File: config.mk
export PLATFORM = ihp-sg13g2
export DESIGN_NAME = id_ex_stage_flat
export DESIGN_NICKNAME = d
export VERILOG_FILES = /design/src/rtl/id_ex_stage_if.sv /design/src/rtl/id_ex_stage.sv /design/src/flat_wrapper.sv
export SDC_FILE = /design/constraint.sdc
export NUM_CORES = 1
export LEC_CHECK = 0
export BUFFER_PORTS_ARGS = -buffer_cell sg13g2_buf_2
export CORE_MARGIN = 18
export CORE_UTILIZATION = 42
export CTS_BUF_LIST = sg13g2_buf_4
export CTS_CLUSTER_SIZE = 8
export DETAILED_ROUTE_END_ITERATION = 6
export GPL_TIMING_DRIVEN = 0
export PLACE_DENSITY = 0.75
export SLEW_MARGIN = 30
export SYNTH_ARGS = -nofsm -noshare
export SYNTH_HDL_FRONTEND = slang
export SYNTH_SLANG_ARGS = --single-unit
export TNS_END_PERCENT = 5
File: constraint.sdc
create_clock -name clk -period 1.8 [get_ports clk]
set_input_delay 0.36 -clock clk [delete_from_list [all_inputs] [get_ports clk]]
set_output_delay 0.36 -clock clk [all_outputs]
set_load 0.005 [all_outputs]
File: src/rtl/id_ex_stage_if.sv
// Signal bundle between the ID/EX stage and its surroundings (IF/ID, register
// file, MEM/WB write ports, fetch control). All vectors are big-endian.
interface id_ex_stage_if #(
   parameter int DATA_WIDTH = 64,
   parameter int ADDR_WIDTH = 32
);
   logic [0:31]           idInstr;
   logic [0:4]            rfRdAddr0;
   logic [0:4]            rfRdAddr1;
   logic [0:DATA_WIDTH-1] rfRdData0;
   logic [0:DATA_WIDTH-1] rfRdData1;
   logic [0:DATA_WIDTH-1] exResult;
   logic                  memWrEn;
   logic [0:4]            memWrAddr;
   logic [0:DATA_WIDTH-1] memWrData;
   logic                  wbWrEn;
   logic [0:4]            wbWrAddr;
   logic [0:DATA_WIDTH-1] wbWrData;
   logic                  holdIn;
   logic                  exValid;
   logic                  exRegWrEn;
   logic                  exMemRd;
   logic                  exMemWr;
   logic [0:5]            exOpcode;
   logic [0:5]            exFunc;
   logic [0:1]            exWw;
   logic [0:4]            exRd;
   logic [0:15]           exImm;
   logic [0:DATA_WIDTH-1] exOpA;
   logic [0:DATA_WIDTH-1] exOpB;
   logic                  stall;
   logic                  branch;
   logic [0:ADDR_WIDTH-1] branchAddr;

   // Environment side: drives instruction, read data, write ports and hold.
   modport master (
      output idInstr, rfRdData0, rfRdData1, exResult,
      output memWrEn, memWrAddr, memWrData,
      output wbWrEn, wbWrAddr, wbWrData, holdIn,
      input  rfRdAddr0, rfRdAddr1,
      input  exValid, exRegWrEn, exMemRd, exMemWr,
      input  exOpcode, exFunc, exWw, exRd, exImm, exOpA, exOpB,
      input  stall, branch, branchAddr
   );

   // Stage side.
   modport slave (
      input  idInstr, rfRdData0, rfRdData1, exResult,
      input  memWrEn, memWrAddr, memWrData,
      input  wbWrEn, wbWrAddr, wbWrData, holdIn,
      output rfRdAddr0, rfRdAddr1,
      output exValid, exRegWrEn, exMemRd, exMemWr,
      output exOpcode, exFunc, exWw, exRd, exImm, exOpA, exOpB,
      output stall, branch, branchAddr
   );
endinterface

File: src/rtl/id_ex_stage.sv
// ID/EX stage: decode, operand forwarding, hazard stall, BEZ/BNEZ resolution and
// the ID/EX register. Optional macro ID_EX_FORWARDING_EN enables the bypass muxes.
module id_ex_stage #(
   parameter int DATA_WIDTH = 64,
   parameter int ADDR_WIDTH = 32
) (
   input logic          clk,
   input logic          reset,
   id_ex_stage_if.slave bus
);

   localparam logic [0:5] OP_ALU  = 6'b101010;
   localparam logic [0:5] OP_LW   = 6'b100000;
   localparam logic [0:5] OP_SW   = 6'b100001;
   localparam logic [0:5] OP_BEZ  = 6'b100010;
   localparam logic [0:5] OP_BNEZ = 6'b100011;
   localparam logic [0:5] OP_NOP  = 6'b111100;

   typedef logic [0:DATA_WIDTH-1] data_t;

   typedef struct packed {
      logic        valid;
      logic        reg_wr_en;
      logic        mem_rd;
      logic        mem_wr;
      logic [0:5]  opcode;
      logic [0:5]  func;
      logic [0:1]  ww;
      logic [0:4]  rd;
      logic [0:15] imm;
      data_t       op_a;
      data_t       op_b;
   } ex_reg_t;

   localparam ex_reg_t EX_RESET = '{
      valid:     1'b0,
      reg_wr_en: 1'b0,
      mem_rd:    1'b0,
      mem_wr:    1'b0,
      opcode:    OP_NOP,
      func:      6'd0,
      ww:        2'd0,
      rd:        5'd0,
      imm:       16'd0,
      op_a:      {DATA_WIDTH{1'b0}},
      op_b:      {DATA_WIDTH{1'b0}}
   };

   ex_reg_t ex_q;
   ex_reg_t ex_d;

   logic [0:5]  id_opcode;
   logic [0:5]  id_func;
   logic [0:4]  id_rd;
   logic [0:4]  id_ra;
   logic [0:4]  id_rb;
   logic [0:1]  id_ww;
   logic [0:15] id_imm;

   assign id_opcode = bus.idInstr[0:5];
   assign id_rd     = bus.idInstr[6:10];
   assign id_ra     = bus.idInstr[11:15];
   assign id_rb     = bus.idInstr[16:20];
   assign id_ww     = bus.idInstr[24:25];
   assign id_func   = bus.idInstr[26:31];
   assign id_imm    = bus.idInstr[16:31];

   logic dec_reg_wr_en;
   logic dec_mem_rd;
   logic dec_mem_wr;
   logic is_alu;
   logic is_bez;
   logic is_bnez;
   logic uses_ab;
   logic uses_d;

   always_comb begin
      dec_reg_wr_en = 1'b0;
      dec_mem_rd    = 1'b0;
      dec_mem_wr    = 1'b0;
      is_alu        = 1'b0;
      is_bez        = 1'b0;
      is_bnez       = 1'b0;
      uses_ab       = 1'b0;
      uses_d        = 1'b0;
      case (id_opcode)
         OP_ALU: begin
            dec_reg_wr_en = 1'b1;
            is_alu        = 1'b1;
            uses_ab       = 1'b1;
         end
         OP_LW: begin
            dec_reg_wr_en = 1'b1;
            dec_mem_rd    = 1'b1;
         end
         OP_SW: begin
            dec_mem_wr = 1'b1;
            uses_d     = 1'b1;
         end
         OP_BEZ: begin
            is_bez = 1'b1;
            uses_d = 1'b1;
         end
         OP_BNEZ: begin
            is_bnez = 1'b1;
            uses_d  = 1'b1;
         end
         default: ;
      endcase
   end

   // Port 0 carries rA for ALU ops and rD for everything else (store data, branch test).
   logic [0:4] src0_addr;
   logic       src0_used;
   logic [0:4] src1_addr;
   logic       src1_used;

   assign src0_addr = is_alu ? id_ra : id_rd;
   assign src0_used = uses_ab | uses_d;
   assign src1_addr = id_rb;
   assign src1_used = uses_ab;

   assign bus.rfRdAddr0 = src0_addr;
   assign bus.rfRdAddr1 = src1_addr;

   data_t op_a;
   data_t op_b;
   logic  hazard;

`ifdef ID_EX_FORWARDING_EN
   // Youngest producer wins; a load in ID/EX has no data yet and is skipped.
   function automatic data_t fwd_operand(input logic [0:4] addr, input data_t rf_data);
      data_t val;
      if (ex_q.reg_wr_en && !ex_q.mem_rd && ex_q.rd == addr) begin
         val = bus.exResult;
      end else if (bus.memWrEn && bus.memWrAddr == addr) begin
         val = bus.memWrData;
      end else if (bus.wbWrEn && bus.wbWrAddr == addr) begin
         val = bus.wbWrData;
      end else begin
         val = rf_data;
      end
      return val;
   endfunction

   always_comb begin
      op_a   = fwd_operand(src0_addr, bus.rfRdData0);
      op_b   = fwd_operand(src1_addr, bus.rfRdData1);
      hazard = ex_q.mem_rd &&
               ((src0_used && ex_q.rd == src0_addr) ||
                (src1_used && ex_q.rd == src1_addr));
   end
`else
   // Without bypassing, any in-flight write to a used source must drain first.
   function automatic logic pending_write(input logic [0:4] addr);
      return (ex_q.reg_wr_en && ex_q.rd == addr) ||
             (bus.memWrEn && bus.memWrAddr == addr) ||
             (bus.wbWrEn && bus.wbWrAddr == addr);
   endfunction

   always_comb begin
      op_a   = bus.rfRdData0;
      op_b   = bus.rfRdData1;
      hazard = (src0_used && pending_write(src0_addr)) ||
               (src1_used && pending_write(src1_addr));
   end

   logic unused_fwd_data;
   assign unused_fwd_data = ^{bus.exResult, bus.memWrData, bus.wbWrData};
`endif

   logic taken;
   logic stall_int;
   logic branch_int;

   always_comb begin
      taken      = (is_bez && op_a == '0) || (is_bnez && op_a != '0);
      stall_int  = reset && (bus.holdIn || hazard);
      branch_int = reset && taken && !stall_int;
   end

   assign bus.stall      = stall_int;
   assign bus.branch     = branch_int;
   assign bus.branchAddr = reset ? {{(ADDR_WIDTH-16){1'b0}}, id_imm} : {ADDR_WIDTH{1'b0}};

   // Hold freezes the register outright; a bubble keeps the data fields.
   always_comb begin
      ex_d = ex_q;
      if (bus.holdIn) begin
         ex_d = ex_q;
      end else if (hazard || taken) begin
         ex_d.valid     = 1'b0;
         ex_d.reg_wr_en = 1'b0;
         ex_d.mem_rd    = 1'b0;
         ex_d.mem_wr    = 1'b0;
         ex_d.opcode    = OP_NOP;
      end else begin
         ex_d.valid     = 1'b1;
         ex_d.reg_wr_en = dec_reg_wr_en;
         ex_d.mem_rd    = dec_mem_rd;
         ex_d.mem_wr    = dec_mem_wr;
         ex_d.opcode    = id_opcode;
         ex_d.func      = id_func;
         ex_d.ww        = id_ww;
         ex_d.rd        = id_rd;
         ex_d.imm       = id_imm;
         ex_d.op_a      = op_a;
         ex_d.op_b      = op_b;
      end
   end

   always_ff @(posedge clk) begin
      if (!reset) begin
         ex_q <= EX_RESET;
      end else begin
         ex_q <= ex_d;
      end
   end

   assign bus.exValid   = ex_q.valid;
   assign bus.exRegWrEn = ex_q.reg_wr_en;
   assign bus.exMemRd   = ex_q.mem_rd;
   assign bus.exMemWr   = ex_q.mem_wr;
   assign bus.exOpcode  = ex_q.opcode;
   assign bus.exFunc    = ex_q.func;
   assign bus.exWw      = ex_q.ww;
   assign bus.exRd      = ex_q.rd;
   assign bus.exImm     = ex_q.imm;
   assign bus.exOpA     = ex_q.op_a;
   assign bus.exOpB     = ex_q.op_b;

endmodule
File: src/flat_wrapper.sv
// flat-port wrapper written by rule: the top's interface ports become plain ports
module id_ex_stage_flat 
#(
   parameter int DATA_WIDTH = 64,
   parameter int ADDR_WIDTH = 32
)
  (clk, reset, bus_idInstr, bus_rfRdData0, bus_rfRdData1, bus_exResult, bus_memWrEn, bus_memWrAddr, bus_memWrData, bus_wbWrEn, bus_wbWrAddr, bus_wbWrData, bus_holdIn, bus_rfRdAddr0, bus_rfRdAddr1, bus_exValid, bus_exRegWrEn, bus_exMemRd, bus_exMemWr, bus_exOpcode, bus_exFunc, bus_exWw, bus_exRd, bus_exImm, bus_exOpA, bus_exOpB, bus_stall, bus_branch, bus_branchAddr);
  id_ex_stage_if #(.DATA_WIDTH(DATA_WIDTH), .ADDR_WIDTH(ADDR_WIDTH)) bus_i ();
  input logic clk;
  input logic reset;
  input wire logic [$bits(bus_i.idInstr)-1:0] bus_idInstr;
  input wire logic [$bits(bus_i.rfRdData0)-1:0] bus_rfRdData0;
  input wire logic [$bits(bus_i.rfRdData1)-1:0] bus_rfRdData1;
  input wire logic [$bits(bus_i.exResult)-1:0] bus_exResult;
  input wire logic [$bits(bus_i.memWrEn)-1:0] bus_memWrEn;
  input wire logic [$bits(bus_i.memWrAddr)-1:0] bus_memWrAddr;
  input wire logic [$bits(bus_i.memWrData)-1:0] bus_memWrData;
  input wire logic [$bits(bus_i.wbWrEn)-1:0] bus_wbWrEn;
  input wire logic [$bits(bus_i.wbWrAddr)-1:0] bus_wbWrAddr;
  input wire logic [$bits(bus_i.wbWrData)-1:0] bus_wbWrData;
  input wire logic [$bits(bus_i.holdIn)-1:0] bus_holdIn;
  output wire logic [$bits(bus_i.rfRdAddr0)-1:0] bus_rfRdAddr0;
  output wire logic [$bits(bus_i.rfRdAddr1)-1:0] bus_rfRdAddr1;
  output wire logic [$bits(bus_i.exValid)-1:0] bus_exValid;
  output wire logic [$bits(bus_i.exRegWrEn)-1:0] bus_exRegWrEn;
  output wire logic [$bits(bus_i.exMemRd)-1:0] bus_exMemRd;
  output wire logic [$bits(bus_i.exMemWr)-1:0] bus_exMemWr;
  output wire logic [$bits(bus_i.exOpcode)-1:0] bus_exOpcode;
  output wire logic [$bits(bus_i.exFunc)-1:0] bus_exFunc;
  output wire logic [$bits(bus_i.exWw)-1:0] bus_exWw;
  output wire logic [$bits(bus_i.exRd)-1:0] bus_exRd;
  output wire logic [$bits(bus_i.exImm)-1:0] bus_exImm;
  output wire logic [$bits(bus_i.exOpA)-1:0] bus_exOpA;
  output wire logic [$bits(bus_i.exOpB)-1:0] bus_exOpB;
  output wire logic [$bits(bus_i.stall)-1:0] bus_stall;
  output wire logic [$bits(bus_i.branch)-1:0] bus_branch;
  output wire logic [$bits(bus_i.branchAddr)-1:0] bus_branchAddr;
  assign bus_i.idInstr = bus_idInstr;
  assign bus_i.rfRdData0 = bus_rfRdData0;
  assign bus_i.rfRdData1 = bus_rfRdData1;
  assign bus_i.exResult = bus_exResult;
  assign bus_i.memWrEn = bus_memWrEn;
  assign bus_i.memWrAddr = bus_memWrAddr;
  assign bus_i.memWrData = bus_memWrData;
  assign bus_i.wbWrEn = bus_wbWrEn;
  assign bus_i.wbWrAddr = bus_wbWrAddr;
  assign bus_i.wbWrData = bus_wbWrData;
  assign bus_i.holdIn = bus_holdIn;
  assign bus_rfRdAddr0 = bus_i.rfRdAddr0;
  assign bus_rfRdAddr1 = bus_i.rfRdAddr1;
  assign bus_exValid = bus_i.exValid;
  assign bus_exRegWrEn = bus_i.exRegWrEn;
  assign bus_exMemRd = bus_i.exMemRd;
  assign bus_exMemWr = bus_i.exMemWr;
  assign bus_exOpcode = bus_i.exOpcode;
  assign bus_exFunc = bus_i.exFunc;
  assign bus_exWw = bus_i.exWw;
  assign bus_exRd = bus_i.exRd;
  assign bus_exImm = bus_i.exImm;
  assign bus_exOpA = bus_i.exOpA;
  assign bus_exOpB = bus_i.exOpB;
  assign bus_stall = bus_i.stall;
  assign bus_branch = bus_i.branch;
  assign bus_branchAddr = bus_i.branchAddr;
  id_ex_stage #(.DATA_WIDTH(DATA_WIDTH), .ADDR_WIDTH(ADDR_WIDTH)) u_core (.clk(clk), .reset(reset), .bus(bus_i));
endmodule
# Yosys cells after proc, flatten, opt, wreduce, memory -nomap -nowiden
# Cells that the tools add are included.
dict set report classes {
  n_bitwise 3
  muxes 10
  reduce_logical 27
  eq_ne 11
}
# cell count
set ops {}
lappend ops {{$logic_not A64 Y1} 1}
lappend ops {{$reduce_bool A64 Y1} 1}
lappend ops {{$eq A5 B5 Y1} 6}
lappend ops {{$eq A6 B6 Y1 const B} 5}
lappend ops {{$mux W16} 1}
lappend ops {{$logic_and A1 B1 Y1} 13}
lappend ops {{$mux W10} 1}
lappend ops {{$logic_or A1 B1 Y1} 8}
lappend ops {{$mux W1} 7}
lappend ops {{$mux W5} 1}
lappend ops {{$reduce_or A3 Y1} 1}
lappend ops {{$not A1 Y1} 2}
lappend ops {{$reduce_and A2 Y1} 1}
lappend ops {{$reduce_or A2 Y1} 1}
lappend ops {{$logic_not A1 Y1} 1}
lappend ops {{$or A1 B1 Y1} 1}
dict set report word_totals {
  reg_bits 167
  inputBits 367
  elab_cells 62
}

# Depth between registers and ports, before layout
# Gate-level depths: netlist (run 1).
dict set report logic_depth {
  word_depth 13
  mapped_depth 11
  depth_no_buf 8
}

# Least setup slack after synthesis (run 1)
# No wires, ideal clock.
dict set report synth_path {
  path_type {input to register}
  startpoint {input bus_idInstr[28]}
  endpoint {register u_core.ex_q (netlist bit u_core.bus.exOpA[1])}
  setup_ps 118
  slack_ps -45
  path_stages 10
  arrival_time_ps 1728
  path_buffers 3
  path_cell_list {nand2b_2 -> nor3_2 -> mux2_1 -> a221oi_1 -> nand4_1 -> and4_1 -> buf_8 -> buf_16 -> buf_16 -> mux2_1}
}
dict set report synth_via {
  elab_chain_cells 12
  elab_cells_between_ends 28
}
# item line_no
set synth_lines {}
lappend synth_lines {{start, declared} flat_wrapper.sv:11} ;# input wire logic [$bits(bus_i.idInstr)-1:0] bus_idInstr;
lappend synth_lines {{$eq A6 B6 Y1 *} id_ex_stage.sv:86} ;# case (id_opcode)
lappend synth_lines {{$mux W1 *} id_ex_stage.sv:86}
lappend synth_lines {{$mux W5 *} id_ex_stage.sv:118} ;# assign src0_addr = is_alu ? id_ra : id_rd;
lappend synth_lines {{via bus_rfRdAddr0[0]} flat_wrapper.sv:22} ;# output wire logic [$bits(bus_i.rfRdAddr0)-1:0] bus_rfRdAddr0;
lappend synth_lines {{$eq A5 B5 Y1, on equally long branches} {id_ex_stage.sv:156, id_ex_stage.sv:157}}
lappend synth_lines {{$logic_and A1 B1 Y1, on equally long branches} {id_ex_stage.sv:156, id_ex_stage.sv:157}}
lappend synth_lines {{$logic_or A1 B1 Y1} id_ex_stage.sv:156} ;# return (ex_q.reg_wr_en && ex_q.rd == addr) ||
lappend synth_lines {{$logic_or A1 B1 Y1 *} id_ex_stage.sv:157} ;# (bus.memWrEn && bus.memWrAddr == addr) ||
lappend synth_lines {{$logic_and A1 B1 Y1 *} id_ex_stage.sv:164} ;# hazard = (src0_used && pending_write(src0_addr)) ||
lappend synth_lines {{$logic_or A1 B1 Y1 *} id_ex_stage.sv:164}
lappend synth_lines {{$logic_or A1 B1 Y1 *} id_ex_stage.sv:191} ;# end else if (hazard || taken) begin
lappend synth_lines {{$not A1 Y1 (no line) *} --}
lappend synth_lines {{$reduce_and A2 Y1 (no line) *} --}
lappend synth_lines {{end signal, assigned} id_ex_stage.sv:214} ;# ex_q <= EX_RESET;
lappend synth_lines {{end signal, assigned} id_ex_stage.sv:216} ;# ex_q <= ex_d;
lappend synth_lines {{end, declared} id_ex_stage.sv:49} ;# ex_reg_t ex_q;
# The timed path passes the listed nets; every way through them passes the cells marked *.
# A chain may end at the register's enable or synchronous reset.

# Worst setup path after layout (run 1)
dict set report layout_path {
  startpoint {input bus_idInstr[26]}
  endpoint {output bus_stall}
}
dict set report layout_via {
  elab_chain_cells 11
  elab_cells_between_ends 22
}
# item line_no
set layout_lines {}
lappend layout_lines {{$eq A6 B6 Y1} id_ex_stage.sv:86}
lappend layout_lines {{$mux W1} id_ex_stage.sv:86}
lappend layout_lines {{$mux W5} id_ex_stage.sv:118}
lappend layout_lines {{$eq A5 B5 Y1, on equally long branches} {id_ex_stage.sv:156, id_ex_stage.sv:157}}
lappend layout_lines {{$logic_and A1 B1 Y1, on equally long branches} {id_ex_stage.sv:156, id_ex_stage.sv:157}}
lappend layout_lines {{$logic_or A1 B1 Y1} id_ex_stage.sv:156}
lappend layout_lines {{$logic_or A1 B1 Y1} id_ex_stage.sv:157}
lappend layout_lines {{$logic_and A1 B1 Y1} id_ex_stage.sv:164}
lappend layout_lines {{$logic_or A1 B1 Y1 *} id_ex_stage.sv:164}
lappend layout_lines {{$logic_or A1 B1 Y1 *} id_ex_stage.sv:178} ;# stall_int = reset && (bus.holdIn || hazard);
lappend layout_lines {{$logic_and A1 B1 Y1 *} id_ex_stage.sv:178}
lappend layout_lines {{end, declared} flat_wrapper.sv:35} ;# output wire logic [$bits(bus_i.stall)-1:0] bus_stall;
# Mark *: on every way between the ends. The rest lies on a longest branch, timed or not.

==> impl_metrics.json, run 1 <==
{
  "cap_violations": 0,
  "synth_seq_cells": 159,
  "drv_slew": 0,
  "syn_area_per_cell_um2": 18.2,
  "num_vias": 8012,
  "seq_area_frac_synth_pct": 48.8,
  "max_freq_mhz": 481,
  "r2r_start": "u_core.bus.exRd[2]$_SDFFE_PN0P_",
  "dp_hpwl_mm": 37.6,
  "overflow": 0,
  "taps": 0,
  "area_growth_pct": 45.6,
  "htree_levels": 5,
  "drc": 0,
  "metal2_length_mm": 23.3,
  "path_cells": "buf_16 > nand3b_1 > or3_1 > buf_2 > and3_1 > a221oi_1 > or4_1 > nand4_1 > and2_1 > buf_2",
  "crit_required_ns": 1.44,
  "vias_per_cell": 5.18,
  "worst_setup_path_end_kind": "output pin",
  "critical_path_depth": 10,
  "drtPass1Iterations": 5,
  "postRouteAntennaNets": 0,
  "layout-drive-gt1-share_pct": 31.5,
  "pwr_density_cell_nw_per_um2": 353,
  "antenna_cells": 0,
  "clock-sinks": 159,
  "slowest_stage": "nand4_1",
  "numCtsBuffers": 49,
  "post-route-min-period_ns": 2.08,
  "core_area_um2": 37500,
  "critPathTopFamily": "simple AND/OR/NAND/NOR gates",
  "final_nets": 1915,
  "critPathMaxStageDelay_ns": 0.24,
  "wl_metal4_mm": 1.15,
  "die_area_um2": 53300,
  "setup_viol": 124,
  "cp.arrival_ns": 1.72,
  "avgRoutedWirePerCell_um": 29.7,
  "grt_use_total_pct": 11.1,
  "rows": 51,
  "path_max_fanout": 3,
  "violations": "max-fanout violations, negative setup slack",
  "cts-root-buf": "buf_4",
  "grt_max_degree": 17,
  "min_period_over_period_pct": 116,
  "slew_headroom_pct": 88.7,
  "grt_antenna_before_repair": 0,
  "fill_cells": 1946,
  "dr.max_layer_used": "Metal5",
  "grt_pass1_vias": 8584,
  "hold_depth": 3,
  "path_clk_slew_ns": 0.04,
  "start_kind": "input pin",
  "initial_core_util_pct": 42.6,
  "yosys_warnings": 1,
  "gp_congestion": 0.604,
  "die_w_um": 231,
  "grt_pass1_wl_mm": 67.0,
  "fin_ws_ns": -0.279,
  "peakVddDrop_mv": 6.25,
  "drv_fanout": 1,
  "r2r_cells": 14,
  "setup.worst_path.class": "input pin to output pin",
  "min_path_type": "input pin to flip-flop",
  "fin_util_pct": 62.0,
  "dieHeight_um": 231,
  "status": "finished, violations left",
  "r2r_end": "u_core.bus.exOpA[18]$_SDFFE_PN0P_",
  "metal3WireLength_mm": 21.5,
  "worstMarginPinSlew_ns": 0.284,
  "crit_buf_inv": 3,
  "clock_path_buffers": 3,
  "insertion_delay_ns": 0.39,
  "hold_viol_final": 0,
  "setup.worst_path.end": "bus_stall",
  "syn_inst": 878,
  "drtIter0Drc": 439,
  "cts_tree": "built",
  "p_leak_nw": 1070,
  "port-buffer-count": 365,
  "ios": 578,
  "yosysUniqueCellTypes": 35,
  "r2r_slack_ns": -0.02,
  "rsz0062_at_grt": "true",
  "pre_cts_ws_ns": -1.84,
  "synth_area_um2": 16000,
  "worstSetupStartpoint": "bus_idInstr[26]",
  "critPathMostFrequentCell": "buf_2",
  "routed_wirelength_mm": 46.0,
  "cts_hold_buf": 0,
  "skew_ns": 0.0123
}
[report_power, final]
group	internal [W]	switching, W	total, W
combinational	0.000723	0.000517	0.00124
sequential	0.00501	0.0000760	0.00509
clock	0.000996	0.000887	0.00188
total	0.00673	0.00148	0.00821
[worst min-delay path: stages]
cell     delay [ns]
buf_8          0.06
nand2_1        0.03
o21ai_1        0.05
[cell type report]
cell class	count	area [um^2]	share of cell area [%]
multi-input cells	600	7220	31.1
flip-flops and latches	159	7790	33.5
plain buffers	85	1050	4.51
repair buffers	448	5020	21.6
tie cells	175	1270	5.47
clock buffers	49	711	3.06
inverters	30	165	0.711
clock inverters	1	5.44	0.0234
[cell usage in the layout, fill, tap and decap left out, types with 14 or more instances in the layout]
| cell | instances |
|---|---|
| buf_2 | 364 |
| and2_1 | 299 |
| dfrbpq_1 | 159 |
| tiehi | 159 |
| mux2_1 | 151 |
| buf_1 | 115 |
| buf_4 | 53 |
| buf_16 | 32 |
| inv_1 | 30 |
| nand2_1 | 18 |
| buf_8 | 18 |
| tielo | 16 |
| nand3_1 | 14 |
| nor4_2 | 14 |
[sequential cells by signal, indices dropped and copies added (netlist names)]
name                  cells
u_core.bus.exImm         16
u_core.bus.exMemRd        1
u_core.bus.exMemWr        1
u_core.bus.exOpA         64
u_core.bus.exOpB         64
u_core.bus.exOpcode       6
u_core.bus.exRd           5
u_core.bus.exRegWrEn      1
u_core.bus.exValid        1
[metal layers]
layer / global-route usage (%) / up-vias
Metal5: 0 / -
Metal1: - / 4185
Metal3: 18.6 / 164
Metal2: 26.5 / 3659
Metal4: 0.228 / 4
[through the flow]
| stage | power, W | cell area, um^2 | hold WS (ns) | setup TNS [ns] | std cells |
|---|---|---|---|---|---|
| floorplan | 0.00567 | 17200 | 0.270 | -0.444 | 1051 |
| global placement | 0.00614 | 20500 | 0.275 | -89.50 | 1416 |
| detailed placement | 0.00620 | 20900 | 0.277 | -188.62 | 1469 |
| CTS | 0.00821 | 22800 | 0.120 | -6.93 | 1537 |
| global route | 0.00852 | 23200 | 0.110 | -14.36 | 1547 |
| finish | 0.00821 | 23200 | 0.158 | -9.63 | 1547 |
[kinds of logic (layout without fill, tap and decap cells)]
kind of cell	count (synthesis)	after routing	share of synthesized area, %
flops	159	159	48.8
buf+inv	117	613	6.87
other cells	2	175	0.0909
simple gates	398	398	23.0
mux	154	154	17.5
xor+xnor	17	17	1.55
compound gates	31	31	2.18
[synth_stat cells, drive strengths merged]
| master | count | area share, % |
|---|---|---|
| a22oi | 12 | 0.82 |
| or3 | 1 | 0.080 |
| mux2 | 154 | 18 |
| buf | 87 | 5.8 |
| and2 | 299 | 17 |
| nand3b | 4 | 0.32 |
| nor4 | 25 | 1.7 |
| a21o | 2 | 0.16 |
| nor2b | 2 | 0.11 |
| nand2 | 18 | 0.82 |
| xor2 | 12 | 1.1 |
| nand4 | 8 | 0.55 |
| and4 | 1 | 0.091 |
| a221oi | 7 | 0.64 |
| tielo | 1 | 0.045 |
| nand3 | 14 | 0.80 |
| nor3 | 6 | 0.39 |
| dfrbpq | 159 | 49 |
| tiehi | 1 | 0.045 |
| a21oi | 2 | 0.11 |
| nor2 | 9 | 0.41 |
| inv | 30 | 1.0 |
| and3 | 2 | 0.16 |
| o21ai | 8 | 0.45 |
| xnor2 | 5 | 0.45 |
| or4 | 1 | 0.091 |
| nand2b | 8 | 0.49 |
[how the worst min path moves through the flow]
stage,startpoint,endpoint
2_1_floorplan,u_core.bus.exOpcode[4]$_SDFFE_PN0N_,u_core.bus.exOpcode[4]$_SDFFE_PN0N_
3_3_place_gp,u_core.bus.exOpcode[4]$_SDFFE_PN0N_,u_core.bus.exOpcode[4]$_SDFFE_PN0N_
3_5_place_dp,u_core.bus.exOpcode[4]$_SDFFE_PN0N_,u_core.bus.exOpcode[4]$_SDFFE_PN0N_
4_1_cts,bus_idInstr[27],u_core.bus.exOpcode[4]$_SDFFE_PN0N_
5_1_grt,bus_idInstr[27],u_core.bus.exOpcode[4]$_SDFFE_PN0N_
6_report,bus_idInstr[27],u_core.bus.exOpcode[4]$_SDFFE_PN0N_
[timing repair]
action | CTS | global route
pin swaps | 17 | 20
setup buffers | 19 | 14
endpoints found under the setup margin | 159 | 152
gates resized for setup | 107 | 34
Note: power is estimated with default switching activity, not from simulation.
==> run 2, diff against run 1 <==
CORE_UTILIZATION = 35   (was 42)
PLACE_DENSITY = 0.64   (was 0.75)
==> run 2 against run 1 <==
The run still ends with max-fanout violations, negative setup slack unresolved; sequential share of layout area rose by 0.38 points; sequential power about the same; wire length rose by 3.5%; worst setup slack improved by 0.012 ns; critical path depth grew 1; via count shrank 2.1%; fmax is 0.59% higher; power rose by 0.27%; final cell count hardly changed; combinational power barely moved.
==> impl_metrics.json, run 2 (synthesis results as in run 1) <==
{
  "status": "finished, violations left",
  "violations": "max-fanout violations, negative setup slack",
  "slowest_stage": "nand4_1",
  "pre_cts_ws_ns": -2.05,
  "setup_viol": 144,
  "path_clk_slew_ns": 0.04,
  "port-buffer-count": 365,
  "setup.worst_path.class": "input pin to output pin",
  "die_area_um2": 62300,
  "gp_congestion": 0.598,
  "postRouteAntennaNets": 0,
  "routed_wirelength_mm": 47.6,
  "final_nets": 1916,
  "htree_levels": 5,
  "area_growth_pct": 44.0,
  "fin_ws_ns": -0.267,
  "num_vias": 7840,
  "clock_path_buffers": 3,
  "crit_buf_inv": 4,
  "grt_use_total_pct": 9.88,
  "path_cells": "buf_16 > nand3b_1 > or3_1 > buf_2 > buf_8 > and3_1 > a221oi_1 > or4_1 > nand4_1 > and2_1 > buf_2",
  "post-route-min-period_ns": 2.07,
  "fin_area_um2": 23000,
  "avgRoutedWirePerCell_um": 30.7,
  "dp_hpwl_mm": 39.3,
  "grt_pass1_vias": 8544,
  "drtPass1Iterations": 5,
  "crit_required_ns": 1.44,
  "critPathMostFrequentCell": "buf_2",
  "layout-drive-gt1-share_pct": 31.3,
  "cts-root-buf": "buf_4",
  "taps": 0,
  "layout_common_cells": "buf_2, and2_1, dfrbpq_1, tiehi, mux2_1",
  "cts_tree": "built",
  "min_path_type": "input pin to flip-flop",
  "drtIter0Drc": 379,
  "skew_ns": 0.00989,
  "worst_setup_path_end_kind": "output pin",
  "placed_cell_area_um2": 20900,
  "grt_pass1_wl_mm": 68.2,
  "cap_violations": 0,
  "insertion_delay_ns": 0.39,
  "overflow": 0,
  "min_period_over_period_pct": 115,
  "tns_ns": -16.35,
  "die_w_um": 250,
  "initial_core_util_pct": 35.4,
  "cp.arrival_ns": 1.71,
  "critPathMaxStageDelay_ns": 0.20,
  "max_freq_mhz": 484,
  "path_max_fanout": 3,
  "worstMarginPinSlew_ns": 0.288,
  "grt_max_degree": 17,
  "dieHeight_um": 250,
  "rsz0062_at_grt": "true",
  "rows": 56,
  "hold_viol_final": 0,
  "p_leak_nw": 1530,
  "fin_util_pct": 50.9,
  "layout_commonest_cell": "buf_2",
  "grt_antenna_before_repair": 0,
  "fill_cells": 2683,
  "peakVddDrop_mv": 5.98,
  "antenna_cells": 0,
  "core_area_um2": 45100,
  "drc": 0,
  "critPathTopFamily": "simple AND/OR/NAND/NOR gates",
  "clock-sinks": 159,
  "drv_fanout": 1,
  "ios": 578,
  "numCtsBuffers": 49,
  "slew_headroom_pct": 88.5,
  "pwr_density_cell_nw_per_um2": 358,
  "vias_per_cell": 5.06,
  "start_kind": "input pin",
  "drv_slew": 0
}
==> run 2: what timing repair did <==
| item | in CTS | in global routing |
|---|---|---|
| pin swaps | 18 | 15 |
| setup buffers | 22 | 8 |
| hold buffers | 0 | 0 |
| resized for setup | 105 | 15 |
| setup endpoints to repair | 168 | 159 |
==> run 2: stage by stage <==
stage,std cells,hold slack (ns),power [W]
after floorplan,1051,0.270,0.00567
after global placement,1416,0.273,0.00616
after detailed placement,1469,0.285,0.00621
after CTS,1541,0.134,0.00827
after global routing,1548,0.124,0.00857
final,1548,0.163,0.00823
==> run 2: layout make-up <==
class                   count  area (um^2)  share of cell area, %
repair buffers            447         4810                   20.9
clock inverters             1         5.44                 0.0237
inverters                  30          165                  0.719
flip-flops and latches    159         7790                   33.9
multi-input cells         600         7190                   31.3
clock buffers              49          711                   3.10
plain buffers              87         1040                   4.53
tie cells                 175         1270                   5.53
==> run 2: path summary, 6_finish.rpt <==
kind,startpoint,to,slack (ns),cells after the start
max,bus_idInstr[26],bus_stall,-0.27,11
min,bus_idInstr[27],u_core.bus.exOpcode[4]$_SDFFE_PN0N_,0.16,3
max reg2reg,u_core.bus.exRd[2]$_SDFFE_PN0P_,u_core.bus.exOpcode[3]$_SDFFE_PN1N_,0.05,14
min reg2reg,u_core.bus.exMemWr$_SDFFE_PN0N_,u_core.bus.exMemWr$_SDFFE_PN0N_,0.29,2
==> run 2: worst reg2reg max path, delay by kind of cell, from the launching register on <==
| family | cells | stage delay, ns |
|---|---|---|
| AOI/OAI and AO/OA | 2 | 0.21 |
| buffers and inverters | 7 | 0.53 |
| xor gates and xnor gates | 1 | 0.14 |
| DFF | 1 | 0.25 |
| and+or+nand+nor | 4 | 0.49 |
==> run 2: power breakdown <==
part	internal (W)	total [W]	switching (W)
Sequential	0.00501	0.00508	0.0000768
Combinational	0.000699	0.00121	0.000512
Clock	0.000997	0.00194	0.000938
==> run 2: layer usage <==
layer | GRT usage [%] | routed length (um) | vias up
Metal3 | 16.9 | 23100 | 117
Metal4 | 0 | 591 | 0
Metal5 | 0 | 0 | -
Metal2 | 23.2 | 23900 | 3537
Metal1 | - | - | 4186
==> run 3, diff against run 2 <==
CORE_ASPECT_RATIO = 0.9   (was unset)
==> run 3 against run 2 <==
Clock-buffer cell count stayed put; sequential power hardly changed; first-iteration DRC count is 2.6% lower; final cell count hardly changed; worst setup slack better by 0.029 ns; die area hardly changed; flip-flop and latch count stayed put; combinational power hardly changed; the run still ends with max-fanout violations, negative setup slack unresolved; design area is 0.33% higher; power hardly changed; wire length is 1.7% lower; fmax is 1.4% higher; highest routed layer is now Metal5.
==> impl_metrics.json, run 3 (synthesis results as in run 1) <==
{
  "post-route-min-period_ns": 2.04,
  "fill_cells": 2601,
  "htree_levels": 5,
  "slew_headroom_pct": 88.1,
  "port-buffer-count": 365,
  "drv_fanout": 1,
  "hold_viol_final": 0,
  "avgRoutedWirePerCell_um": 30.2,
  "clock-sinks": 159,
  "cts_tree": "built",
  "grt_antenna_before_repair": 0,
  "path_max_fanout": 5,
  "worst_setup_path_end_kind": "output pin",
  "drtPass1Iterations": 4,
  "taps": 0,
  "final_nets": 1917,
  "numCtsBuffers": 49,
  "grt_use_total_pct": 9.72,
  "rows": 53,
  "grt_max_degree": 17,
  "fin_ws_ns": -0.238,
  "gp_congestion": 0.600,
  "num_vias": 7861,
  "peakVddDrop_mv": 3.02,
  "p_leak_nw": 1530,
  "cts_hold_buf": 0,
  "crit_required_ns": 1.44,
  "fin_area_um2": 23100,
  "max_freq_mhz": 491,
  "cts-root-buf": "buf_4",
  "rsz0062_at_grt": "true",
  "postRouteAntennaNets": 0,
  "cap_violations": 0,
  "die_area_um2": 62300,
  "routed_wirelength_mm": 46.8,
  "grt_pass1_wl_mm": 68.0,
  "dieHeight_um": 239,
  "path_clk_slew_ns": 0.05,
  "initial_core_util_pct": 35.5,
  "worstMarginPinSlew_ns": 0.299,
  "ios": 578,
  "status": "finished, violations left",
  "drtIter0Drc": 369,
  "overflow": 0,
  "core_area_um2": 45000,
  "layout_commonest_cell": "buf_2",
  "clock_path_buffers": 3,
  "layout_common_cells": "buf_2, and2_1, dfrbpq_1, tiehi, mux2_1",
  "antenna_cells": 0,
  "grtUsagemetal3_pct": 16.7,
  "min_path_type": "input pin to flip-flop",
  "grt_pass1_vias": 8602,
  "use_metal2_pct": 22.7,
  "finalPower_w": 0.00823,
  "drv_slew": 0,
  "top_usage_layer": "Metal2",
  "die_w_um": 261,
  "setup_viol": 150,
  "min_period_over_period_pct": 113,
  "use_metal4_pct": 0.0138,
  "pwr_density_cell_nw_per_um2": 357,
  "setup.worst_path.class": "input pin to output pin",
  "cp.arrival_ns": 1.68,
  "skew_ns": 0.0143,
  "dp_hpwl_mm": 38.8,
  "hold_slack_ns": 0.162,
  "area_growth_pct": 44.4,
  "placed_cell_area_um2": 20900,
  "layout-drive-gt1-share_pct": 31.4,
  "violations": "max-fanout violations, negative setup slack",
  "insertion_delay_ns": 0.39,
  "vias_per_cell": 5.07,
  "drc": 0,
  "start_kind": "input pin"
}
run 3: cell count changes in the layout (fill, tap and decap cells not counted):
cell	before	now
buf_2	364	367
buf_4	54	50
buf_8	27	23
nor4_2	10	14
nor4_1	15	11
buf_1	116	119
buf_16	22	25
run 3: path summary, 6_finish.rpt:
kind / start / slack [ns] / depth (start not counted) / end
min reg2reg: u_core.bus.exMemWr$_SDFFE_PN0N_ / 0.29 / 2 / u_core.bus.exMemWr$_SDFFE_PN0N_
max reg2reg: u_core.bus.exRd[2]$_SDFFE_PN0P_ / 0.02 / 13 / u_core.bus.exOpA[12]$_SDFFE_PN0P_
min: bus_idInstr[27] / 0.16 / 3 / u_core.bus.exOpcode[4]$_SDFFE_PN0N_
max: bus_idInstr[26] / -0.24 / 11 / bus_stall
run 3: per-layer routing:
layer   wire length [um]  vias up
Metal1                 -     4192
Metal2             23900     3540
Metal3             22300      127
Metal4               625        2
Metal5                 6        -
run 3: critical path, cell delays in order:
cell and delay (ns):
buf_16 0.06, nand3b_1 0.13, or3_1 0.17, buf_2 0.10, buf_8 0.08, and3_1 0.09
a221oi_1 0.15, or4_1 0.16, nand4_1 0.17, and2_1 0.13, buf_2 0.08
run 3: cell type report:
type                    count  area (um^2)  share of cell area [%]
repair buffers            448         4860                    21.1
plain buffers              87         1030                    4.46
multi-input cells         600         7230                    31.4
inverters                  30          165                   0.716
clock buffers              49          711                    3.09
flip-flops and latches    159         7790                    33.8
tie cells                 175         1270                    5.51
clock inverters             1         5.44                  0.0236
run 3: what timing repair did:
action | 4_1_cts | 5_1_grt
gates resized for setup | 92 | 31
setup buffers | 22 | 8
endpoints found under the setup margin | 167 | 151
hold endpoints to repair | 0 | 0
pin swaps | 15 | 15
run 3: through the flow:
| stage | setup WS [ns] | TNS (ns) | util, % | cells |
|---|---|---|---|---|
| final | -0.238 | -19.07 | 51.2 | 1549 |
| after detailed placement | -1.91 | -200.40 | 46.5 | 1469 |
| after CTS | -0.220 | -12.95 | 50.2 | 1541 |
| after floorplan | -0.0123 | -0.444 | - | 1051 |
| after global placement | -0.695 | -103.61 | 45.6 | 1416 |
| after global routing | -0.330 | -24.76 | 51.2 | 1549 |
run 3: where the power goes:
group	switching, W	internal (W)
Clock	0.000930	0.000997
Combinational	0.000514	0.000702
Sequential	0.0000749	0.00501
Total	0.00152	0.00671
